This design was run with a modified .lib file in place of the original IHP SG13G2 PDK's. Gate delays, capacitances and power were changed (see the excerpt below), so these are not the results of the original IHP SG13G2. The PDK's .lef, .gds and wire RC files are unchanged.

===== src/rtl/fetch_buffer_if.sv =====
// Fetch front-end bus bundle: imem request/response, execute redirect and decode output.
// master = fetch_buffer side, slave = memory/execute/decode side.
interface fetch_buffer_if #(
  parameter int XLEN  = 32,
  parameter int DEPTH = 4
);
  localparam int CW = $clog2(DEPTH) + 1;

  logic            imem_req_valid;
  logic            imem_req_ready;
  logic [XLEN-1:0] imem_req_addr;
  logic            imem_rsp_valid;
  logic [XLEN-1:0] imem_rsp_data;
  logic            redirect_valid;
  logic [XLEN-1:0] redirect_pc;
  logic            out_valid;
  logic            out_ready;
  logic [XLEN-1:0] out_pc;
  logic [XLEN-1:0] out_instr;
  logic [CW-1:0]   fb_count;

  modport master (
    output imem_req_valid, imem_req_addr, out_valid, out_pc, out_instr, fb_count,
    input  imem_req_ready, imem_rsp_valid, imem_rsp_data, redirect_valid, redirect_pc, out_ready
  );

  modport slave (
    input  imem_req_valid, imem_req_addr, out_valid, out_pc, out_instr, fb_count,
    output imem_req_ready, imem_rsp_valid, imem_rsp_data, redirect_valid, redirect_pc, out_ready
  );
endinterface


===== src/rtl/fetch_buffer.sv =====
// Decoupled instruction fetcher: owns the fetch PC, buffers up to DEPTH {pc, instr} entries.
// Optional macro FETCH_BYPASS_EN: response goes straight to decode when the buffer is empty.
module fetch_buffer #(
  parameter int              XLEN     = 32,
  parameter int              DEPTH    = 4,
  parameter logic [XLEN-1:0] RESET_PC = '0
) (
  input logic            clk,
  input logic            rst,
  fetch_buffer_if.master bus
);
  localparam int AW = $clog2(DEPTH);
  localparam int CW = AW + 1;

  logic [XLEN-1:0] fetch_pc;
  logic [XLEN-1:0] rsp_pc;
  logic [XLEN-1:0] out_pc_q;
  logic [XLEN-1:0] out_instr_q;
  logic [CW-1:0]   occ;
  logic [CW-1:0]   outstanding;
  logic [CW-1:0]   drop_cnt;
  logic [AW-1:0]   wr_ptr;
  logic [AW-1:0]   rd_ptr;
  logic [XLEN-1:0] pc_mem    [DEPTH];
  logic [XLEN-1:0] instr_mem [DEPTH];

  logic [CW:0]     credits_used;
  logic [CW-1:0]   outstanding_nxt;
  logic [AW-1:0]   rd_next;
  logic            req_valid;
  logic            req_fire;
  logic            rsp_ok;
  logic            rsp_drop;
  logic            rsp_take;
  logic            pop_buf;
  logic            byp;
  logic            byp_take;
  logic            push;

  assign credits_used = {1'b0, occ} + {1'b0, outstanding};
  assign req_valid    = !rst && !bus.redirect_valid && (credits_used < (CW+1)'(DEPTH));
  assign req_fire     = req_valid && bus.imem_req_ready;

  // Stray responses with nothing outstanding are ignored so counters never underflow.
  assign rsp_ok   = bus.imem_rsp_valid && (outstanding != '0);
  assign rsp_drop = rsp_ok && (drop_cnt != '0);
  assign rsp_take = rsp_ok && (drop_cnt == '0) && !bus.redirect_valid;
  assign pop_buf  = (occ != '0) && bus.out_ready;

`ifdef FETCH_BYPASS_EN
  assign byp      = (occ == '0) && (drop_cnt == '0) && !bus.redirect_valid && rsp_ok;
  assign byp_take = byp && bus.out_ready;
`else
  assign byp      = 1'b0;
  assign byp_take = 1'b0;
`endif

  assign push            = rsp_take && !byp_take;
  assign outstanding_nxt = outstanding + CW'(req_fire) - CW'(rsp_ok);
  assign rd_next         = rd_ptr + AW'(1);

  assign bus.imem_req_valid = req_valid;
  assign bus.imem_req_addr  = fetch_pc;
  assign bus.out_valid      = (occ != '0) || byp;
  assign bus.out_pc         = byp ? rsp_pc : out_pc_q;
  assign bus.out_instr      = byp ? bus.imem_rsp_data : out_instr_q;
  assign bus.fb_count       = occ;

  always_ff @(posedge clk) begin
    if (push) begin
      pc_mem[wr_ptr]    <= rsp_pc;
      instr_mem[wr_ptr] <= bus.imem_rsp_data;
    end
  end

  always_ff @(posedge clk) begin
    if (rst) begin
      fetch_pc    <= RESET_PC;
      rsp_pc      <= RESET_PC;
      occ         <= '0;
      outstanding <= '0;
      drop_cnt    <= '0;
      wr_ptr      <= '0;
      rd_ptr      <= '0;
      out_pc_q    <= '0;
      out_instr_q <= '0;
    end else begin
      outstanding <= outstanding_nxt;
      if (bus.redirect_valid) begin
        // Everything still in flight after this cycle belongs to the old path.
        occ      <= '0;
        wr_ptr   <= '0;
        rd_ptr   <= '0;
        fetch_pc <= {bus.redirect_pc[XLEN-1:2], 2'b00};
        rsp_pc   <= {bus.redirect_pc[XLEN-1:2], 2'b00};
        drop_cnt <= outstanding_nxt;
      end else begin
        if (req_fire) fetch_pc <= fetch_pc + XLEN'(4);
        if (rsp_drop) drop_cnt <= drop_cnt - CW'(1);
        if (rsp_take) rsp_pc   <= rsp_pc + XLEN'(4);
        if (push)     wr_ptr   <= wr_ptr + AW'(1);
        if (pop_buf)  rd_ptr   <= rd_next;
        occ <= occ + CW'(push) - CW'(pop_buf);
        // Head registers track the next entry; a push into an emptying buffer becomes head.
        if (pop_buf && (occ > CW'(1))) begin
          out_pc_q    <= pc_mem[rd_next];
          out_instr_q <= instr_mem[rd_next];
        end else if (push && ((occ == '0) || (pop_buf && (occ == CW'(1))))) begin
          out_pc_q    <= rsp_pc;
          out_instr_q <= bus.imem_rsp_data;
        end
      end
    end
  end
endmodule


===== src/flat_wrapper.sv =====
// flat-port wrapper written by rule: the top's interface ports become plain ports
module fetch_buffer_flat 
#(
  parameter int              XLEN     = 32,
  parameter int              DEPTH    = 4,
  parameter logic [XLEN-1:0] RESET_PC = '0
)
  (clk, rst, bus_imem_req_valid, bus_imem_req_addr, bus_out_valid, bus_out_pc, bus_out_instr, bus_fb_count, bus_imem_req_ready, bus_imem_rsp_valid, bus_imem_rsp_data, bus_redirect_valid, bus_redirect_pc, bus_out_ready);
  fetch_buffer_if #(.XLEN(XLEN), .DEPTH(DEPTH)) bus_i ();
  input logic clk;
  input logic rst;
  output wire logic [$bits(bus_i.imem_req_valid)-1:0] bus_imem_req_valid;
  output wire logic [$bits(bus_i.imem_req_addr)-1:0] bus_imem_req_addr;
  output wire logic [$bits(bus_i.out_valid)-1:0] bus_out_valid;
  output wire logic [$bits(bus_i.out_pc)-1:0] bus_out_pc;
  output wire logic [$bits(bus_i.out_instr)-1:0] bus_out_instr;
  output wire logic [$bits(bus_i.fb_count)-1:0] bus_fb_count;
  input wire logic [$bits(bus_i.imem_req_ready)-1:0] bus_imem_req_ready;
  input wire logic [$bits(bus_i.imem_rsp_valid)-1:0] bus_imem_rsp_valid;
  input wire logic [$bits(bus_i.imem_rsp_data)-1:0] bus_imem_rsp_data;
  input wire logic [$bits(bus_i.redirect_valid)-1:0] bus_redirect_valid;
  input wire logic [$bits(bus_i.redirect_pc)-1:0] bus_redirect_pc;
  input wire logic [$bits(bus_i.out_ready)-1:0] bus_out_ready;
  assign bus_imem_req_valid = bus_i.imem_req_valid;
  assign bus_imem_req_addr = bus_i.imem_req_addr;
  assign bus_out_valid = bus_i.out_valid;
  assign bus_out_pc = bus_i.out_pc;
  assign bus_out_instr = bus_i.out_instr;
  assign bus_fb_count = bus_i.fb_count;
  assign bus_i.imem_req_ready = bus_imem_req_ready;
  assign bus_i.imem_rsp_valid = bus_imem_rsp_valid;
  assign bus_i.imem_rsp_data = bus_imem_rsp_data;
  assign bus_i.redirect_valid = bus_redirect_valid;
  assign bus_i.redirect_pc = bus_redirect_pc;
  assign bus_i.out_ready = bus_out_ready;
  fetch_buffer #(.XLEN(XLEN), .DEPTH(DEPTH), .RESET_PC(RESET_PC)) u_core (.clk(clk), .rst(rst), .bus(bus_i));
endmodule

===== config.mk =====
export PLATFORM = ihp-sg13g2
export DESIGN_NAME = fetch_buffer_flat
export DESIGN_NICKNAME = d
export VERILOG_FILES = /design/src/rtl/fetch_buffer_if.sv /design/src/rtl/fetch_buffer.sv /design/src/flat_wrapper.sv
export SDC_FILE = /design/constraint.sdc
export NUM_CORES = 1
export LEC_CHECK = 0
export ABC_AREA = 1
export BUFFER_PORTS_ARGS = -buffer_cell sg13g2_buf_4
export CORE_MARGIN = 24
export CORE_UTILIZATION = 45
export CTS_BUF_LIST = sg13g2_buf_16
export DETAILED_ROUTE_END_ITERATION = 10
export LIB_FILES = /design/modified/sg13g2_stdcell_typ_1p20V_25C.lib
export SLEW_MARGIN = 25
export SYNTH_ARGS = -nofsm -noshare
export SYNTH_HDL_FRONTEND = slang
export SYNTH_SLANG_ARGS = --single-unit

===== constraint.sdc =====
create_clock -name clk -period 2.4 [get_ports clk]
set_input_delay 0.24 -clock clk [delete_from_list [all_inputs] [get_ports clk]]
set_output_delay 0.24 -clock clk [all_outputs]
set_load 0.05 [all_outputs]

===== ihp-sg13g2_excerpts/config.mk =====
# Some lines of ihp-sg13g2/config.mk
# The design's config.mk overrides what is set with ?=.
export DONT_USE_CELLS += \
sg13g2_lgcp_1 \
sg13g2_sighold \
sg13g2_slgcp_1 \
sg13g2_dfrbp_2
export IO_PLACER_V ?= Metal2
export IO_PLACER_H ?= Metal3
export MIN_ROUTING_LAYER    ?= Metal2
export MAX_ROUTING_LAYER    ?= Metal5

===== ihp-sg13g2_excerpts/tech.lef =====
# Some lines of ihp-sg13g2/lef/sg13g2_tech.lef
LAYER Metal2
  TYPE ROUTING ;
  DIRECTION VERTICAL ;
  PITCH 0.48 ;
  WIDTH 0.20 ;
END Metal2
LAYER Metal3
  TYPE ROUTING ;
  DIRECTION HORIZONTAL ;
  PITCH 0.42 ;
  WIDTH 0.20 ;
END Metal3
LAYER Metal4
  TYPE ROUTING ;
  DIRECTION VERTICAL ;
  PITCH 0.48 ;
  WIDTH 0.20 ;
END Metal4
LAYER Metal5
  TYPE ROUTING ;
  DIRECTION HORIZONTAL ;
  PITCH 0.42 ;
  WIDTH 0.20 ;
END Metal5
# Some lines of ihp-sg13g2/lef/sg13g2_stdcell.lef
SITE CoreSite
  CLASS CORE ;
  SIZE 0.48 BY 3.78 ;
END CoreSite

===== ihp-sg13g2_excerpts/setRC.tcl =====
# Some lines of ihp-sg13g2/setRC.tcl
# kohm/um and pF/um, for estimates until the routed wires are extracted.
set_layer_rc -layer Metal2 -resistance 2.53519E-03 -capacitance 1.69121E-04
set_layer_rc -layer Metal3 -resistance 1.54329E-03 -capacitance 1.82832E-04
set_layer_rc -layer Metal4 -resistance 6.31424E-04 -capacitance 1.66454E-04
set_layer_rc -layer Metal5 -resistance 6.84051E-04 -capacitance 8.57431E-05
set_wire_rc -signal -resistance 2.07259E-03 -capacitance 1.73072E-04
set_wire_rc -clock -resistance 2.48603E-03 -capacitance 1.44812E-04

===== ihp-sg13g2_excerpts/modified/cells.lib =====
/* Modified .lib (not the original IHP SG13G2 values) */
/* Excerpt of the modified library that the flow read. Cells: for some kinds of gate, the type with
   the most total area after synthesis of the first run. Some cells of the worst setup path after
   layout of the first run are included. Some of that path's arcs have their delay table, with only
   the index points near the path's slews and loads. Where several tables fit an arc's edges, the
   slowest sets its delay; tables that set no delay on this path are left out. Further tables are
   examples, with their first few index points only. Other cells, attributes and tables are omitted.
   */
/* /design/modified/sg13g2_stdcell_typ_1p20V_25C.lib (modified) */
library (sg13g2_stdcell_typ_1p20V_25C) {
  delay_model : table_lookup;
  capacitive_load_unit (1,pf);
  leakage_power_unit : "1pW";
  time_unit : "1ns";
  voltage_unit : "1V";
  nom_voltage : 1.2;
  power_lut_template (POWER_7x7ds1) {
    variable_1 : input_transition_time;
    variable_2 : total_output_net_capacitance;
  }
  lu_table_template (TIMING_DELAY_7x7ds1) {
    variable_1 : input_net_transition;
    variable_2 : total_output_net_capacitance;
  }
  power_lut_template (passive_POWER_7x1ds1) {
    variable_1 : input_transition_time;
  }
  cell (sg13g2_a21oi_1) {
    area : 9.072;
    cell_leakage_power : 146.531;
    pin (Y) {
      direction : "output";
      function : "!((A1*A2)+B1)";
      internal_power () {
        related_pin : "B1";
        rise_power (POWER_7x7ds1) {
          index_1 ("0.0186, 0.0966");
          index_2 ("0.001, 0.0234, 0.039");
          values ( \
            "0.00213864, 0.00256534, 0.00252598", \
            "0.00208195, 0.00232801, 0.00237381" \
          );
        }
      }
    }
    pin (A1) {
      direction : "input";
      capacitance : 0.00343587;
    }
    pin (A2) {
      direction : "input";
      capacitance : 0.00347642;
    }
    pin (B1) {
      direction : "input";
      capacitance : 0.00328125;
    }
  }
  cell (sg13g2_a221oi_1) {
    area : 14.5152;
    pin (Y) {
      direction : "output";
      function : "!((A1*A2)+(B1*B2)+C1)";
      timing () {
        related_pin : "B1";
        timing_sense : negative_unate;
        timing_type : combinational;
        when : "(A1 * !A2 * B2 * !C1)";
        cell_rise (TIMING_DELAY_7x7ds1) {
          index_1 ("0.0186, 0.0966, 0.174");
          index_2 ("0.001, 0.0234");
          values ( \
            "0.0801659, 0.248835", \
            "0.102568, 0.273798", \
            "0.118932, 0.29561" \
          );
        }
      }
    }
    pin (A1) {
      direction : "input";
      capacitance : 0.00338187;
    }
    pin (A2) {
      direction : "input";
      capacitance : 0.00342282;
    }
    pin (B1) {
      direction : "input";
      capacitance : 0.00333396;
    }
    pin (B2) {
      direction : "input";
      capacitance : 0.00344347;
    }
    pin (C1) {
      direction : "input";
      capacitance : 0.00325573;
    }
  }
  cell (sg13g2_and2_1) {
    area : 9.072;
    cell_leakage_power : 288.981;
    pin (X) {
      direction : "output";
      function : "(A*B)";
      timing () {
        related_pin : "A";
        timing_sense : positive_unate;
        timing_type : combinational;
        cell_rise (TIMING_DELAY_7x7ds1) {
          index_1 ("0.0186, 0.0966, 0.174");
          index_2 ("0.001, 0.0234, 0.039");
          values ( \
            "0.0709383, 0.144538, 0.1913", \
            "0.105381, 0.180022, 0.226703", \
            "0.127984, 0.203509, 0.250431" \
          );
        }
      }
    }
    pin (A) {
      direction : "input";
      capacitance : 0.00300022;
    }
    pin (B) {
      direction : "input";
      capacitance : 0.00299262;
    }
  }
  cell (sg13g2_buf_1) {
    area : 7.2576;
    cell_leakage_power : 138.999;
    pin (X) {
      direction : "output";
      function : "A";
    }
    pin (A) {
      direction : "input";
      capacitance : 0.00276134;
    }
  }
  cell (sg13g2_buf_2) {
    area : 9.072;
    pin (X) {
      direction : "output";
      function : "A";
      timing () {
        related_pin : "A";
        timing_sense : positive_unate;
        timing_type : combinational;
        cell_fall (TIMING_DELAY_7x7ds1) {
          index_1 ("0.0186, 0.0966");
          index_2 ("0.001, 0.0468");
          values ( \
            "0.0506696, 0.101731", \
            "0.0807828, 0.132924" \
          );
        }
      }
    }
    pin (A) {
      direction : "input";
      capacitance : 0.0031955;
    }
  }
  cell (sg13g2_dfrbpq_1) {
    area : 48.9888;
    cell_leakage_power : 745.353;
    pin (Q) {
      direction : "output";
      function : "IQ";
      timing () {
        related_pin : "CLK";
        timing_sense : non_unate;
        timing_type : rising_edge;
        cell_rise (TIMING_DELAY_7x7ds1) {
          index_1 ("0.0186, 0.0966");
          index_2 ("0.001, 0.0234, 0.039");
          values ( \
            "0.192264, 0.272514, 0.325793", \
            "0.238476, 0.319433, 0.372855" \
          );
        }
      }
    }
    pin (CLK) {
      direction : "input";
      capacitance : 0.00240962;
      internal_power () {
        rise_power (passive_POWER_7x1ds1) {
          index_1 ("0.0186, 0.0966, 0.174");
          values ( \
            "0.0132562, 0.0127926, 0.0128243" \
          );
        }
      }
    }
    pin (D) {
      direction : "input";
      capacitance : 0.00123507;
    }
    pin (RESET_B) {
      direction : "input";
      capacitance : 0.00442539;
    }
    ff (IQ,IQN) {
      clear : "RESET_B'";
      clocked_on : "CLK";
      next_state : "D";
    }
  }
  cell (sg13g2_inv_1) {
    area : 5.4432;
    cell_leakage_power : 83.1642;
    pin (Y) {
      direction : "output";
      function : "!(A)";
      timing () {
        related_pin : "A";
        timing_sense : negative_unate;
        timing_type : combinational;
        cell_rise (TIMING_DELAY_7x7ds1) {
          index_1 ("0.0186, 0.0966, 0.174");
          index_2 ("0.001, 0.0234");
          values ( \
            "0.01748, 0.0721624", \
            "0.0338584, 0.108272", \
            "0.0420404, 0.136876" \
          );
        }
      }
    }
    pin (A) {
      direction : "input";
      capacitance : 0.00272408;
    }
  }
  cell (sg13g2_nand2_1) {
    area : 7.2576;
    cell_leakage_power : 138.93;
    pin (Y) {
      direction : "output";
      function : "!(A*B)";
    }
    pin (A) {
      direction : "input";
      capacitance : 0.00251076;
    }
    pin (B) {
      direction : "input";
      capacitance : 0.00259096;
    }
  }
  cell (sg13g2_nand4_1) {
    area : 10.8864;
    pin (Y) {
      direction : "output";
      function : "!(A*B*C*D)";
      timing () {
        related_pin : "B";
        timing_sense : negative_unate;
        timing_type : combinational;
        cell_fall (TIMING_DELAY_7x7ds1) {
          index_1 ("0.0966, 0.174, 0.3294");
          index_2 ("0.001, 0.0234, 0.039");
          values ( \
            "0.0932203, 0.269976, 0.387993", \
            "0.110915, 0.299131, 0.418016", \
            "0.136481, 0.352155, 0.476002" \
          );
        }
      }
    }
    pin (A) {
      direction : "input";
      capacitance : 0.0024978;
    }
    pin (B) {
      direction : "input";
      capacitance : 0.002619;
    }
    pin (C) {
      direction : "input";
      capacitance : 0.00263529;
    }
    pin (D) {
      direction : "input";
      capacitance : 0.00260943;
    }
  }
  cell (sg13g2_nor2_1) {
    area : 7.2576;
    cell_leakage_power : 88.7281;
    pin (Y) {
      direction : "output";
      function : "!(A+B)";
    }
    pin (A) {
      direction : "input";
      capacitance : 0.00325353;
    }
    pin (B) {
      direction : "input";
      capacitance : 0.00312339;
    }
  }
  cell (sg13g2_nor3_2) {
    area : 16.3296;
    pin (Y) {
      direction : "output";
      function : "!(A+B+C)";
      timing () {
        related_pin : "C";
        timing_sense : negative_unate;
        timing_type : combinational;
        cell_rise (TIMING_DELAY_7x7ds1) {
          index_1 ("0.0186, 0.0966, 0.174");
          index_2 ("0.001, 0.0468");
          values ( \
            "0.0393532, 0.215497", \
            "0.0590983, 0.240413", \
            "0.0712224, 0.266431" \
          );
        }
      }
    }
    pin (A) {
      direction : "input";
      capacitance : 0.00616287;
    }
    pin (B) {
      direction : "input";
      capacitance : 0.00615443;
    }
    pin (C) {
      direction : "input";
      capacitance : 0.00596188;
    }
  }
  cell (sg13g2_o21ai_1) {
    area : 9.072;
    cell_leakage_power : 238.083;
    pin (Y) {
      direction : "output";
      function : "!((A1+A2)*B1)";
      timing () {
        related_pin : "A1";
        timing_sense : negative_unate;
        timing_type : combinational;
        cell_rise (TIMING_DELAY_7x7ds1) {
          index_1 ("0.0186, 0.0966, 0.174");
          index_2 ("0.001, 0.0234, 0.039");
          values ( \
            "0.0888992, 0.297424, 0.440209", \
            "0.126813, 0.340523, 0.483684", \
            "0.151466, 0.377407, 0.521093" \
          );
        }
      }
      internal_power () {
        related_pin : "B1";
        rise_power (POWER_7x7ds1) {
          index_1 ("0.0186, 0.0966, 0.174");
          index_2 ("0.001, 0.0234");
          values ( \
            "0.001519, 0.00197964", \
            "0.00138144, 0.00176794", \
            "0.00151444, 0.00163819" \
          );
        }
      }
    }
    pin (A1) {
      direction : "input";
      capacitance : 0.00384357;
    }
    pin (A2) {
      direction : "input";
      capacitance : 0.00380828;
    }
    pin (B1) {
      direction : "input";
      capacitance : 0.00365898;
    }
  }
  cell (sg13g2_or2_1) {
    area : 9.072;
    cell_leakage_power : 125.236;
    pin (X) {
      direction : "output";
      function : "(A+B)";
      timing () {
        related_pin : "A";
        timing_sense : positive_unate;
        timing_type : combinational;
        cell_rise (TIMING_DELAY_7x7ds1) {
          index_1 ("0.0186, 0.0966, 0.174");
          index_2 ("0.001, 0.0234, 0.039");
          values ( \
            "0.0450934, 0.0978728, 0.132619", \
            "0.0748243, 0.128022, 0.162811", \
            "0.0939976, 0.147891, 0.182647" \
          );
        }
      }
    }
    pin (A) {
      direction : "input";
      capacitance : 0.00320937;
    }
    pin (B) {
      direction : "input";
      capacitance : 0.00298626;
    }
  }
  cell (sg13g2_tiehi) {
    area : 7.2576;
    cell_leakage_power : 80.7119;
    pin (L_HI) {
      direction : "output";
      function : "1";
    }
  }
  cell (sg13g2_xnor2_1) {
    area : 14.5152;
    cell_leakage_power : 297.994;
    pin (Y) {
      direction : "output";
      function : "!(A^B)";
      timing () {
        related_pin : "B";
        timing_sense : positive_unate;
        timing_type : combinational;
        when : "A";
        cell_fall (TIMING_DELAY_7x7ds1) {
          index_1 ("0.0186, 0.0966");
          index_2 ("0.001, 0.0234");
          values ( \
            "0.0589907, 0.133816", \
            "0.0852456, 0.162049" \
          );
        }
      }
    }
    pin (A) {
      direction : "input";
      capacitance : 0.00494718;
    }
    pin (B) {
      direction : "input";
      capacitance : 0.00447771;
    }
  }
}

(results with the modified .lib)
# --- Cells and area after synthesis of the first run, for the excerpt's cell types ---
synth_cells_by_type:
  columns: ["cell", "n", "total_area_um2"]
  rows:
  - ["dfrbpq_1", 383, 18762.7]
  - ["o21ai_1", 268, 2431.3]
  - ["a21oi_1", 247, 2240.8]
  - ["nand2_1", 305, 2213.6]
  - ["nor2_1", 285, 2068.4]
  - ["buf_1", 160, 1161.2]
  - ["inv_1", 138, 751.2]
  - ["nand4_1", 26, 283.0]
  - ["xnor2_1", 18, 261.3]
  - ["nor3_2", 12, 196.0]
  - ["a221oi_1", 11, 159.7]
  - ["buf_2", 8, 72.6]
  - ["and2_1", 2, 18.1]
  - ["or2_1", 2, 18.1]
  - ["tiehi", 1, 7.3]
  - ["other types (15)", 236, 2443.4]
  - ["total", 2102, 33088.6]

# --- Slew, load and delay along the final worst setup path of the first run ---
# Extracted parasitics: loads include the wires, and delays are computed at the effective capacitance, not at the whole load.
layout_launch:
  path_type: "register to register"
  launch_clock_arrival_ns: 0.2385
layout_arcs:
  columns: ["cell", "pins", "edge_in_out", "wire_delay_in_ns", "in_slew_ns", "load_pF", "cell_delay_ns", "out_arrival_ns"]
  rows:
  - ["dfrbpq_1", "CLK to Q", "rise to rise", 0.0000, 0.0196, 0.0184, 0.2549, 0.4933]
  - ["nand2_2", "B to Y", "rise to fall", 0.0003, 0.1012, 0.0195, 0.0999, 0.5935]
  - ["nor3_2", "C to Y", "fall to rise", 0.0002, 0.0713, 0.0090, 0.0842, 0.6778]
  - ["nand4_1", "A to Y", "rise to fall", 0.0001, 0.0821, 0.0048, 0.1051, 0.7830]
  - ["buf_2", "A to X", "fall to fall", 0.0000, 0.0917, 0.0182, 0.0982, 0.8813]
  - ["nor3_2", "C to Y", "fall to rise", 0.0005, 0.0344, 0.0160, 0.1015, 0.9832]
  - ["nand4_1", "A to Y", "rise to fall", 0.0001, 0.1147, 0.0043, 0.1109, 1.0943]
  - ["buf_2", "A to X", "fall to fall", 0.0000, 0.0922, 0.0147, 0.0946, 1.1889]
  - ["nor3_2", "C to Y", "fall to rise", 0.0002, 0.0302, 0.0091, 0.0734, 1.2625]
  - ["nand4_1", "A to Y", "rise to fall", 0.0001, 0.0834, 0.0044, 0.1026, 1.3652]
  - ["buf_1", "A to X", "fall to fall", 0.0000, 0.0885, 0.0159, 0.0992, 1.4645]
  - ["nor3_2", "C to Y", "fall to rise", 0.0002, 0.0486, 0.0188, 0.1158, 1.5804]
  - ["nand4_1", "B to Y", "rise to fall", 0.0008, 0.1303, 0.0124, 0.1936, 1.7749]
  - ["nor3_2", "B to Y", "fall to rise", 0.0001, 0.1658, 0.0183, 0.1574, 1.9324]
  - ["nand2_2", "A to Y", "rise to fall", 0.0003, 0.1320, 0.0172, 0.0966, 2.0292]
  - ["buf_1", "A to X", "fall to fall", 0.0002, 0.0749, 0.0112, 0.0847, 2.1141]
  - ["xnor2_1", "B to Y", "fall to fall", 0.0000, 0.0369, 0.0047, 0.0775, 2.1916]
  - ["a221oi_1", "B1 to Y", "fall to rise", 0.0000, 0.0452, 0.0049, 0.1172, 2.3088]
  - ["nor2_1", "B to Y", "rise to fall", 0.0001, 0.1118, 0.0023, 0.0427, 2.3516]
layout_capture:
  arrival_ns: 2.3516
  required_ns: 2.4894
  slack_ns: 0.1378

(results with the modified .lib)
==> flow_results.xml, run 1 <==
<?xml version="1.0" encoding="UTF-8"?>
<metrics>
  <group name="critical_path">
    <metric name="cp_num_cells" unit="">18</metric>
    <metric name="worst-r2r-setup-slack" unit="ns">0.14</metric>
    <metric name="critPathKind" unit="">flop to flop</metric>
    <metric name="worstReg2RegEnd" unit="">u_core.rsp_pc[27]</metric>
    <metric name="cp_num_buf_inv" unit="">4</metric>
    <metric name="cp_cell_sequence" unit="">nand2_2, nor3_2, nand4_1, buf_2, nor3_2, nand4_1, buf_2, nor3_2, nand4_1, buf_1, nor3_2, nand4_1, nor3_2, nand2_2, buf_1, xnor2_1, a221oi_1, nor2_1</metric>
    <metric name="timing.critical_path.fanout_max" unit="">4</metric>
    <metric name="capturing_element_type_of_the_critical_path" unit="">flop</metric>
    <metric name="cpMostUsedCell" unit="">sg13g2_nor3_2</metric>
    <metric name="critical_path.top_delay_family" unit="">simple AND/OR/NAND/NOR gates</metric>
    <metric name="critical_path_required" unit="ns">2.49</metric>
    <metric name="cp-endpoint" unit="">u_core.rsp_pc[27]</metric>
    <metric name="critPathLaunchType" unit="">flop</metric>
    <metric name="critical_path.reg2reg.startpoint" unit="">u_core.rsp_pc[3]</metric>
    <metric name="critical-path-slowest-cell" unit="">sg13g2_dfrbpq_1</metric>
    <metric name="worst_path_largest_cell_delay" unit="ns">0.25</metric>
    <metric name="reg2regPathDepth" unit="">18</metric>
    <metric name="worst-endpoint-arrival" unit="ns">2.35</metric>
    <metric name="critical_path.startpoint" unit="">u_core.rsp_pc[3]</metric>
  </group>
  <group name="sta">
    <metric name="fmax" unit="GHz">0.4420</metric>
    <metric name="min_period_over_period" unit="%">94.26</metric>
    <metric name="slew_headroom" unit="%">85.27</metric>
    <metric name="setup-violations-final" unit="">0</metric>
    <metric name="final-hold-violation-count" unit="">0</metric>
    <metric name="drv_fanout" unit="">0</metric>
    <metric name="post_route_minimum_period" unit="ns">2.262</metric>
    <metric name="clock_skew" unit="ns">0.005967</metric>
    <metric name="maxSlewViolCount" unit="">0</metric>
    <metric name="tightestPinTransition" unit="ns">0.3694</metric>
  </group>
  <group name="yosys">
    <metric name="yosysTopAreaCell" unit="">sg13g2_dfrbpq_1</metric>
    <metric name="seq_area_frac_synth" unit="%">56.70</metric>
    <metric name="synth_top_area_share" unit="%">56.70</metric>
    <metric name="ys_types" unit="">30</metric>
    <metric name="post_synth_and_or_nand_nor_area_fraction" unit="%">17.50</metric>
    <metric name="synth_area" unit="um^2">33090</metric>
    <metric name="synthXorXnorAreaFrac" unit="%">0.9212</metric>
    <metric name="synthCells" unit="">2102</metric>
    <metric name="synth_compound_gate_area_share" unit="%">18.70</metric>
    <metric name="dominant_combinational_cell_family_by_area_after_synthesis" unit="">compound AO/OA/AOI/OAI gates</metric>
    <metric name="synth.mux.area_fraction" unit="%">0</metric>
    <metric name="syn_area_per_cell" unit="um^2">15.74</metric>
    <metric name="synthTopCellsByArea" unit="">sg13g2_dfrbpq_1 57%, sg13g2_o21ai_1 7.3%, sg13g2_a21oi_1 6.8%</metric>
    <metric name="yosysWarningCount" unit="">1</metric>
    <metric name="synth-seq-cells" unit="">383</metric>
  </group>
  <group name="global_routing">
    <metric name="grt_pass1_vias" unit="">16078</metric>
    <metric name="global_route.overflow_total" unit="">0</metric>
    <metric name="largest_net_degree_at_the_start_of_global_routing" unit="">9</metric>
    <metric name="global_route_wire_length_before_repair" unit="mm">108.2</metric>
    <metric name="antenna_violations_before_repair" unit="">0</metric>
    <metric name="track_usage" unit="%">8.832</metric>
  </group>
  <group name="routing">
    <metric name="detail_route.wl_per_cell" unit="um">25.17</metric>
    <metric name="detail_route.vias_per_cell" unit="">5.682</metric>
    <metric name="remaining_drc_errors" unit="">0</metric>
    <metric name="via_count" unit="">15836</metric>
    <metric name="drt_first_pass_iters" unit="">5</metric>
    <metric name="routed_wl" unit="mm">70.14</metric>
    <metric name="drt_iter0_drc" unit="">844</metric>
    <metric name="final_antenna_net_count" unit="">0</metric>
  </group>
  <group name="hold_path">
    <metric name="worstHoldPathType" unit="">primary input to flop</metric>
  </group>
  <group name="placed_design">
    <metric name="gp_routability_congestion" unit="">0.5197</metric>
    <metric name="detailedPlacementHpwl" unit="mm">55.48</metric>
    <metric name="port-buffer-count" unit="">164</metric>
    <metric name="post-place-cells" unit="">2712</metric>
  </group>
  <group name="floorplanning">
    <metric name="placeable_core_region" unit="um^2">72660</metric>
    <metric name="dieHeight" unit="um">319.2</metric>
    <metric name="tap-cell-count" unit="">0</metric>
    <metric name="die_area" unit="um^2">101900</metric>
    <metric name="io-pin-count" unit="">171</metric>
    <metric name="core.rowCount" unit="">71</metric>
    <metric name="die_width" unit="um">319.2</metric>
    <metric name="initial_core_util" unit="%">45.55</metric>
  </group>
  <group name="clocking">
    <metric name="cts.hold.buffers_added" unit="">0</metric>
    <metric name="cts_inserted_buffers" unit="">57</metric>
    <metric name="cts_max_level" unit="">3</metric>
    <metric name="clkSlewWorstSetupHoldPaths" unit="ns">0.02</metric>
    <metric name="cts_root_buf" unit="">sg13g2_buf_16</metric>
    <metric name="cts.sinks" unit="">383</metric>
    <metric name="cts_buffer_depth" unit="">3</metric>
    <metric name="cts_tree" unit="">done</metric>
    <metric name="worstSkewPairLatency" unit="ns">0.24</metric>
  </group>
  <group name="power">
    <metric name="leakagePower" unit="nW">2999</metric>
    <metric name="total_power" unit="mW">18.73</metric>
    <metric name="irDropWorstVdd" unit="mV">16.55</metric>
    <metric name="p_per_area" unit="nW/um^2">451.0</metric>
  </group>
  <group name="final_layout">
    <metric name="filler_cell_count" unit="">4041</metric>
    <metric name="share_of_cells_above_drive_strength_1" unit="%">9.795</metric>
    <metric name="area_of_the_multi_input_gates" unit="um^2">12290</metric>
    <metric name="flow.area_growth_from_synthesis" unit="%">25.50</metric>
    <metric name="layout_common_cells" unit="">383 x sg13g2_tiehi, 380 x sg13g2_dfrbpq_1, 305 x sg13g2_nand2_1</metric>
    <metric name="storage_element_area" unit="um^2">18770</metric>
    <metric name="number_of_nets_in_the_layout" unit="">2858</metric>
    <metric name="layout.cells.most_common" unit="">sg13g2_tiehi</metric>
    <metric name="layoutNonFillerInstCount" unit="">2787</metric>
    <metric name="number_of_diodes_added_for_antenna_fixing" unit="">0</metric>
  </group>
  <group name="run_status">
    <metric name="outcome" unit="">complete, no violations</metric>
  </group>
  <group name="flow_run">
    <metric name="drv_cap" unit="">0</metric>
  </group>
</metrics>
-- synthesized netlist by cell type, drive strengths merged --
library cell  number
buf              170
inv              139
nand2            310
nand3             22
nand3b             5
tielo              1
nor2             287
tiehi              1
a22oi            113
o21ai            268
a221oi            11
and2               2
nand4             26
xor2               3
nor2b              6
a21oi            248
nand2b            26
nor3              52
xnor2             18
or2                2
dfrbpq           383
a21o               9
-- area by class of cell --
class,instances,share of cell area (%)
clock inverter,1,0.01311
sequential,383,45.19
clock buffer,57,6.225
tie,387,6.763
timing repair buffer,412,10.40
inverter,139,1.826
multi-input combinational,1408,29.58
-- cell families (layout without fill, tap and decap cells) --
logic type             count (synthesis)  count (layout)
AO/OA/AOI/OAI                        649             649
flip-flops                           383             383
other                                  2             387
buffers and inverters                309             609
AND/OR/NAND/NOR                      738             738
XOR/XNOR                              21              21
-- where the power goes --
part           switching (mW)  internal, mW
clock                    1.89          4.53
combinational           0.577         0.367
sequential              0.182          11.2
-- metal layers --
metal / wire, um / track usage [%] / vias to the layer above
Metal1: - / - / 8350
Metal2: 36200 / 21.20 / 7208
Metal3: 31970 / 14.60 / 276
Metal4: 1966 / 0.1618 / 2
Metal5: 2 / 0 / -
-- sequential cells by signal, summed over array words and instances (netlist names) --
register / count
u_core.bus.fb_count: 3
u_core.bus.imem_req_addr: 30
u_core.drop_cnt: 3
u_core.instr_mem: 128
u_core.out_instr_q: 32
u_core.out_pc_q: 30
u_core.outstanding: 3
u_core.pc_mem: 120
u_core.rd_ptr: 2
u_core.rsp_pc: 30
u_core.wr_ptr: 2
-- worst register-to-register path: cells and delay by family, from the launching register on --
| family | cells | stage delay (ns) |
|---|---|---|
| AOI/OAI and AO/OA | 1 | 0.12 |
| DFF | 1 | 0.25 |
| and+or+nand+nor | 12 | 1.28 |
| xor gates and xnor gates | 1 | 0.08 |
| buffers and inverters | 4 | 0.37 |
-- timing repair --
item                       CTS  global route
setup endpoints to repair    0            12
setup buffers                0            17
gates resized for setup      0             4
-- per-stage QoR --
stage / setup slack [ns] / hold WS [ns] / setup TNS (ns) / utilization [%] / area (um^2)
after CTS: 0.05919 / 0.1237 / 0 / 56.97 / 41390
after detailed placement: 0.07287 / 0.3161 / 0 / 53.41 / 38800
after global routing: -0.03087 / 0.1321 / -0.1553 / 57.16 / 41530
after floorplan: 0.1321 / 0.3016 / 0 / - / 35890
after global placement: 0.1550 / 0.3125 / 0 / 53.41 / 38800
final: 0.1378 / 0.1689 / 0 / 57.16 / 41530
-- worst min path at each step --
stage,from,end,slack (ns),depth (start not counted)
2_1_floorplan,u_core.instr_mem[3][24],u_core.instr_mem[3][24],0.30,2
3_3_place_gp,u_core.instr_mem[3][28],u_core.instr_mem[3][28],0.31,2
3_5_place_dp,u_core.pc_mem[2][18],u_core.pc_mem[2][18],0.32,2
4_1_cts,bus_imem_rsp_data[26],u_core.instr_mem[3][26],0.12,3
5_1_grt,bus_imem_rsp_data[24],u_core.instr_mem[3][24],0.13,3
6_report,bus_imem_rsp_data[26],u_core.instr_mem[3][26],0.17,3
(Power assumes the default switching activity.)
==> inputs of run 2 (changes only) <==
Clock period 2.4 ns to 2.9 ns, I/O delays scaled along.
(results with the modified .lib)
==> run 2 against run 1 <==
- sequential share of layout area increased by 0.41 points
- clock skew about the same
- die area unchanged
- count of clock-buffer cells in the layout unchanged
- fmax decreased by 13%
- critical endpoint is now u_core.bus.imem_req_addr[31]
- global-route usage about the same
- non-clock buffer count decreased by 35
- highest routed layer is now Metal4
- power decreased by 17%
==> flow_results.xml, run 2 (synthesis results as in run 1) <==
<?xml version="1.0" encoding="UTF-8"?>
<metrics>
  <group name="sta">
    <metric name="slew_headroom" unit="%">82.48</metric>
    <metric name="timing.setup.tns" unit="ns">0</metric>
    <metric name="clock_skew" unit="ns">0.006406</metric>
    <metric name="setup-violations-final" unit="">0</metric>
    <metric name="maxSlewViolCount" unit="">0</metric>
    <metric name="fmax" unit="GHz">0.3853</metric>
    <metric name="fin_worst_hold_slack" unit="ns">0.2184</metric>
    <metric name="post_route_minimum_period" unit="ns">2.595</metric>
    <metric name="post-route-worst-setup-slack" unit="ns">0.3047</metric>
    <metric name="final-hold-violation-count" unit="">0</metric>
    <metric name="unrepaired_setup_endpoints_after_global_routing" unit="">no</metric>
    <metric name="drv_fanout" unit="">0</metric>
    <metric name="tightestPinTransition" unit="ns">0.4394</metric>
    <metric name="min_period_over_period" unit="%">89.49</metric>
  </group>
  <group name="power">
    <metric name="leakagePower" unit="nW">3033</metric>
    <metric name="irDropWorstVdd" unit="mV">5.374</metric>
    <metric name="power.combinational.fraction" unit="%">5.0</metric>
    <metric name="swShare" unit="%">14.23</metric>
    <metric name="power.clock.fraction" unit="%">34.4</metric>
    <metric name="sequentialPowerShare" unit="%">60.6</metric>
    <metric name="switchingPower" unit="mW">2.208</metric>
    <metric name="total_power" unit="mW">15.51</metric>
    <metric name="p_per_area" unit="nW/um^2">377.0</metric>
    <metric name="intPower" unit="mW">13.30</metric>
  </group>
  <group name="critical_path">
    <metric name="cp_cell_sequence" unit="">nand2_2, nor3_2, nand4_1, nor3_2, nand4_1, nor3_2, nand4_1, nor3_2, nand4_1, nor3_2, nand3_1, nor3_2, xnor2_1, nand2_1, a21oi_1</metric>
    <metric name="critical_path.startpoint" unit="">u_core.bus.imem_req_addr[2]</metric>
    <metric name="cp-endpoint" unit="">u_core.bus.imem_req_addr[31]</metric>
    <metric name="worstReg2RegEnd" unit="">u_core.bus.imem_req_addr[31]</metric>
    <metric name="capturing_element_type_of_the_critical_path" unit="">flop</metric>
    <metric name="worst_path_largest_cell_delay" unit="ns">0.30</metric>
    <metric name="critical_path.reg2reg.startpoint" unit="">u_core.bus.imem_req_addr[2]</metric>
    <metric name="critPathKind" unit="">flop to flop</metric>
    <metric name="timing.critical_path.fanout_max" unit="">5</metric>
    <metric name="critical_path_required" unit="ns">2.99</metric>
    <metric name="worst-r2r-setup-slack" unit="ns">0.30</metric>
    <metric name="critical-path-slowest-cell" unit="">sg13g2_dfrbpq_1</metric>
    <metric name="reg2regPathDepth" unit="">15</metric>
    <metric name="cpMostUsedCell" unit="">sg13g2_nor3_2</metric>
    <metric name="critPathLaunchType" unit="">flop</metric>
    <metric name="worst-endpoint-arrival" unit="ns">2.68</metric>
  </group>
  <group name="global_routing">
    <metric name="largest_net_degree_at_the_start_of_global_routing" unit="">9</metric>
    <metric name="antenna_violations_before_repair" unit="">0</metric>
    <metric name="global_route_wire_length_before_repair" unit="mm">108.0</metric>
    <metric name="track_usage" unit="%">8.803</metric>
    <metric name="grt_pass1_vias" unit="">16026</metric>
    <metric name="global_route.overflow_total" unit="">0</metric>
  </group>
  <group name="placed_design">
    <metric name="gp_routability_congestion" unit="">0.5219</metric>
    <metric name="port-buffer-count" unit="">164</metric>
    <metric name="dp_worst_setup_slack" unit="ns">0.3447</metric>
    <metric name="post-place-cells" unit="">2694</metric>
    <metric name="dpl_cell_area" unit="um^2">38550</metric>
    <metric name="detailedPlacementHpwl" unit="mm">54.77</metric>
  </group>
  <group name="clocking">
    <metric name="cts_resized" unit="">0</metric>
    <metric name="cts.hold.buffers_added" unit="">0</metric>
    <metric name="clkSlewWorstSetupHoldPaths" unit="ns">0.02</metric>
    <metric name="cts_root_buf" unit="">sg13g2_buf_16</metric>
    <metric name="cts_max_level" unit="">3</metric>
    <metric name="worstSkewPairLatency" unit="ns">0.24</metric>
    <metric name="cts_tree" unit="">done</metric>
    <metric name="cts.sinks" unit="">383</metric>
    <metric name="cts_setup_buffers" unit="">0</metric>
    <metric name="cts_inserted_buffers" unit="">57</metric>
    <metric name="cts_buffer_depth" unit="">3</metric>
  </group>
  <group name="final_layout">
    <metric name="layout_common_cells" unit="">383 x sg13g2_dfrbpq_1, 383 x sg13g2_tiehi, 305 x sg13g2_nand2_1</metric>
    <metric name="largest_register_ff_count" unit="">128</metric>
    <metric name="layoutNonFillerInstCount" unit="">2752</metric>
    <metric name="finalCoreUtilization" unit="%">56.63</metric>
    <metric name="number_of_diodes_added_for_antenna_fixing" unit="">0</metric>
    <metric name="reg_top3" unit="">u_core.instr_mem x128, u_core.pc_mem x120, u_core.out_instr_q x32</metric>
    <metric name="share_of_cells_above_drive_strength_1" unit="%">9.012</metric>
    <metric name="final_area" unit="um^2">41140</metric>
    <metric name="number_of_nets_in_the_layout" unit="">2823</metric>
    <metric name="largest-register" unit="">u_core.instr_mem</metric>
    <metric name="flow.area_growth_from_synthesis" unit="%">24.33</metric>
  </group>
  <group name="floorplanning">
    <metric name="die_width" unit="um">319.2</metric>
    <metric name="dieHeight" unit="um">319.2</metric>
    <metric name="die_area" unit="um^2">101900</metric>
    <metric name="tap-cell-count" unit="">0</metric>
    <metric name="initial_core_util" unit="%">45.55</metric>
    <metric name="io-pin-count" unit="">171</metric>
    <metric name="core.rowCount" unit="">71</metric>
    <metric name="placeable_core_region" unit="um^2">72660</metric>
  </group>
  <group name="routing">
    <metric name="final_antenna_net_count" unit="">0</metric>
    <metric name="routed_wl" unit="mm">69.64</metric>
    <metric name="detail_route.vias_per_cell" unit="">5.686</metric>
    <metric name="drt_iter0_drc" unit="">736</metric>
    <metric name="via_count" unit="">15648</metric>
    <metric name="detail_route.wl_per_cell" unit="um">25.30</metric>
    <metric name="remaining_drc_errors" unit="">0</metric>
    <metric name="drt_first_pass_iters" unit="">5</metric>
  </group>
  <group name="hold_path">
    <metric name="worstHoldPathType" unit="">primary input to flop</metric>
    <metric name="beginning_of_the_worst_hold_path" unit="">bus_imem_rsp_data[24]</metric>
  </group>
  <group name="flow_run">
    <metric name="drv_cap" unit="">0</metric>
  </group>
  <group name="run_status">
    <metric name="outcome" unit="">complete, no violations</metric>
  </group>
</metrics>
-- run 2: routing by layer --
metal / wire length, um / track usage (%) / vias to the layer above
Metal5: 0 / 0 / -
Metal4: 1770 / 0.2489 / 0
Metal3: 32010 / 14.56 / 256
Metal2: 35860 / 21.03 / 7104
Metal1: - / - / 8288
-- run 2: critical path: cells and delay by family (launching register included) --
family           cells  cell delay (ns)
AO/OA/AOI/OAI        1             0.05
XOR/XNOR             1             0.08
flip-flops           1             0.30
AND/OR/NAND/NOR     13             2.00
-- run 2: power by group through the flow --
stage	combinational [mW]	sequential, mW	clock, mW
2_1_floorplan	0.449	9.49	0
3_3_place_gp	0.745	9.45	0
3_5_place_dp	0.764	9.46	0
4_1_cts	0.768	9.41	5.37
5_1_grt	0.871	9.44	5.57
6_report	0.774	9.41	5.33
-- run 2: area by class of cell --
type	count	area, um^2
Clock buffer	57	2586
Clock inverter	1	5.443
Fill cell	4001	31510
Inverter	139	758.4
Multi-Input combinational cell	1408	12290
Sequential cell	383	18760
Tie cell	387	2809
Timing Repair Buffer	377	3937
-- run 2: how the worst min path moves through the flow --
stage	to	cells past startpoint	slack (ns)
floorplan	u_core.instr_mem[3][24]	2	0.30
global placement	u_core.pc_mem[2][14]	2	0.31
detailed placement	u_core.instr_mem[3][28]	2	0.32
CTS	u_core.instr_mem[3][24]	3	0.17
global route	u_core.instr_mem[3][24]	3	0.18
finish	u_core.instr_mem[3][24]	3	0.22
==> inputs of run 3 (changes only) <==
Settings changed: CORE_ASPECT_RATIO set to 2, CORE_UTILIZATION 45 to 64, GPL_TIMING_DRIVEN set to 0, PLACE_DENSITY set to 0.88.
(results with the modified .lib)
==> run 3 against run 2 <==
- first-iteration DRC count is 130% higher
- hold slack better by 0.0090 ns
- die area decreased by 24%
- power rose by 0.69%
- sequential power about the same
- sequential share of layout area is 0.76 points lower
- worst setup slack improved by 0.012 ns
- wire length is 33% higher
- count of clock-buffer cells in the layout is the same
==> flow_results.xml, run 3 (synthesis results as in run 1) <==
<?xml version="1.0" encoding="UTF-8"?>
<metrics>
  <group name="final_layout">
    <metric name="reg_top3" unit="">u_core.instr_mem x128, u_core.pc_mem x120, u_core.out_instr_q x32</metric>
    <metric name="largest-register" unit="">u_core.instr_mem</metric>
    <metric name="flow.area_growth_from_synthesis" unit="%">26.43</metric>
    <metric name="filler_cell_count" unit="">1959</metric>
    <metric name="number_of_nets_in_the_layout" unit="">2917</metric>
    <metric name="largest_register_ff_count" unit="">128</metric>
    <metric name="share_of_cells_above_drive_strength_1" unit="%">8.784</metric>
    <metric name="number_of_diodes_added_for_antenna_fixing" unit="">0</metric>
    <metric name="finalCoreUtilization" unit="%">82.19</metric>
    <metric name="layout_common_cells" unit="">383 x sg13g2_dfrbpq_1, 383 x sg13g2_tiehi, 305 x sg13g2_nand2_1</metric>
    <metric name="layoutNonFillerInstCount" unit="">2846</metric>
  </group>
  <group name="power">
    <metric name="total_power" unit="mW">15.62</metric>
    <metric name="irDropWorstVdd" unit="mV">4.306</metric>
    <metric name="p_per_area" unit="nW/um^2">373.3</metric>
    <metric name="leakagePower" unit="nW">1191</metric>
  </group>
  <group name="floorplanning">
    <metric name="dieHeight" unit="um">369.6</metric>
    <metric name="io-pin-count" unit="">171</metric>
    <metric name="die_area" unit="um^2">77160</metric>
    <metric name="core.rowCount" unit="">84</metric>
    <metric name="initial_core_util" unit="%">65.01</metric>
    <metric name="die_width" unit="um">208.8</metric>
    <metric name="placeable_core_region" unit="um^2">50900</metric>
    <metric name="tap-cell-count" unit="">0</metric>
  </group>
  <group name="placed_design">
    <metric name="detailedPlacementHpwl" unit="mm">73.56</metric>
    <metric name="gp_routability_congestion" unit="">0.5345</metric>
    <metric name="post-place-cells" unit="">2787</metric>
    <metric name="port-buffer-count" unit="">162</metric>
  </group>
  <group name="sta">
    <metric name="maxSlewViolCount" unit="">0</metric>
    <metric name="min_period_over_period" unit="%">89.07</metric>
    <metric name="post_route_minimum_period" unit="ns">2.583</metric>
    <metric name="timing.setup.tns" unit="ns">0</metric>
    <metric name="slew_headroom" unit="%">86.27</metric>
    <metric name="clock_skew" unit="ns">0.007805</metric>
    <metric name="unrepaired_setup_endpoints_after_global_routing" unit="">no</metric>
    <metric name="setup-violations-final" unit="">0</metric>
    <metric name="fmax" unit="GHz">0.3871</metric>
    <metric name="fin_worst_hold_slack" unit="ns">0.2274</metric>
    <metric name="drv_fanout" unit="">0</metric>
    <metric name="tightestPinTransition" unit="ns">0.3444</metric>
    <metric name="final-hold-violation-count" unit="">0</metric>
  </group>
  <group name="routing">
    <metric name="remaining_drc_errors" unit="">0</metric>
    <metric name="drt_iter0_drc" unit="">1697</metric>
    <metric name="metal2_length" unit="mm">42.78</metric>
    <metric name="routed_wl" unit="mm">92.41</metric>
    <metric name="via_count" unit="">18407</metric>
    <metric name="final_antenna_net_count" unit="">0</metric>
    <metric name="metal4_wirelength" unit="mm">17.47</metric>
    <metric name="metal3RoutedLength" unit="mm">31.98</metric>
    <metric name="detail_route.vias_per_cell" unit="">6.468</metric>
    <metric name="detail_route.wl_per_cell" unit="um">32.47</metric>
    <metric name="drt_first_pass_iters" unit="">7</metric>
  </group>
  <group name="clocking">
    <metric name="cts_root_buf" unit="">sg13g2_buf_16</metric>
    <metric name="cts.sinks" unit="">383</metric>
    <metric name="cts_inserted_buffers" unit="">57</metric>
    <metric name="cts_tree" unit="">done</metric>
    <metric name="cts_setup_buffers" unit="">0</metric>
    <metric name="cts.hold.buffers_added" unit="">0</metric>
    <metric name="cts_buffer_depth" unit="">3</metric>
    <metric name="worstSkewPairLatency" unit="ns">0.24</metric>
    <metric name="cts_resized" unit="">0</metric>
    <metric name="cts_max_level" unit="">3</metric>
    <metric name="clkSlewWorstSetupHoldPaths" unit="ns">0.02</metric>
  </group>
  <group name="critical_path">
    <metric name="worst-endpoint-arrival" unit="ns">2.66</metric>
    <metric name="critPathKind" unit="">flop to flop</metric>
    <metric name="critPathLaunchType" unit="">flop</metric>
    <metric name="capturing_element_type_of_the_critical_path" unit="">flop</metric>
    <metric name="critical_path_required" unit="ns">2.98</metric>
    <metric name="timing.critical_path.fanout_max" unit="">5</metric>
  </group>
  <group name="global_routing">
    <metric name="largest_net_degree_at_the_start_of_global_routing" unit="">11</metric>
    <metric name="global_route.overflow_total" unit="">0</metric>
    <metric name="global_route_wire_length_before_repair" unit="mm">133.8</metric>
    <metric name="antenna_violations_before_repair" unit="">0</metric>
    <metric name="track_usage" unit="%">15.64</metric>
    <metric name="grt_pass1_vias" unit="">17191</metric>
  </group>
  <group name="hold_path">
    <metric name="worstHoldPathType" unit="">primary input to flop</metric>
  </group>
  <group name="run_status">
    <metric name="outcome" unit="">complete, no violations</metric>
  </group>
  <group name="flow_run">
    <metric name="drv_cap" unit="">0</metric>
  </group>
</metrics>
==> run 3: layer usage <==
metal	part of all wire [%]	vias up	GRT usage (%)
Metal1	-	8504	-
Metal2	46	8404	39.54
Metal3	35	1455	18.91
Metal4	19	44	6.743
Metal5	0.19	-	0
==> run 3: area by class of cell <==
cell class	instances	area, um^2	area share (%)
tie cells	387	2809	6.713
multi-input cells	1408	12290	29.36
inverters	139	758.4	1.813
clock buffers	57	2586	6.180
plain buffers	170	1272	3.040
flip-flops and latches	383	18760	44.85
clock inverters	1	5.443	0.01301
repair buffers	301	3360	8.032
==> run 3: stage by stage <==
stage | setup slack, ns | instance area [um^2]
floorplan | 0.6321 | 35890
global placement | 0.4877 | 38240
detailed placement | 0.3783 | 39240
CTS | 0.3555 | 41830
global route | 0.1014 | 41840
finish | 0.3169 | 41840
==> run 3: path summary, 6_finish.rpt <==
path	start	end	slack, ns	cells past startpoint
worst max-delay path	u_core.bus.imem_req_addr[2]	u_core.bus.imem_req_addr[31]	0.32	19
worst min-delay path	bus_redirect_pc[8]	u_core.bus.imem_req_addr[8]	0.23	3
worst max register to register	u_core.bus.imem_req_addr[2]	u_core.bus.imem_req_addr[31]	0.32	19
worst min register to register	u_core.pc_mem[0][30]	u_core.pc_mem[0][30]	0.33	2
==> run 3: where the power goes <==
group,internal (mW),switching [mW]
clock,3.75,1.58
combinational,0.314,0.537
sequential,9.27,0.169
total,13.3,2.29
==> run 3: critical path, cell delays in order (launching register included) <==
cell	delay (ns)
sg13g2_dfrbpq_1	0.30
sg13g2_nand2_2	0.10
sg13g2_nor3_2	0.12
sg13g2_nand4_1	0.12
sg13g2_buf_2	0.10
sg13g2_nor3_2	0.14
sg13g2_nand4_1	0.12
sg13g2_buf_2	0.10
sg13g2_nor3_2	0.09
sg13g2_nand4_1	0.12
sg13g2_buf_2	0.10
sg13g2_nor3_2	0.13
sg13g2_nand4_1	0.15
sg13g2_buf_2	0.11
sg13g2_nor3_2	0.12
sg13g2_nand3_1	0.19
sg13g2_nor3_2	0.10
sg13g2_xnor2_1	0.09
sg13g2_nand2_1	0.06
sg13g2_a21oi_1	0.07
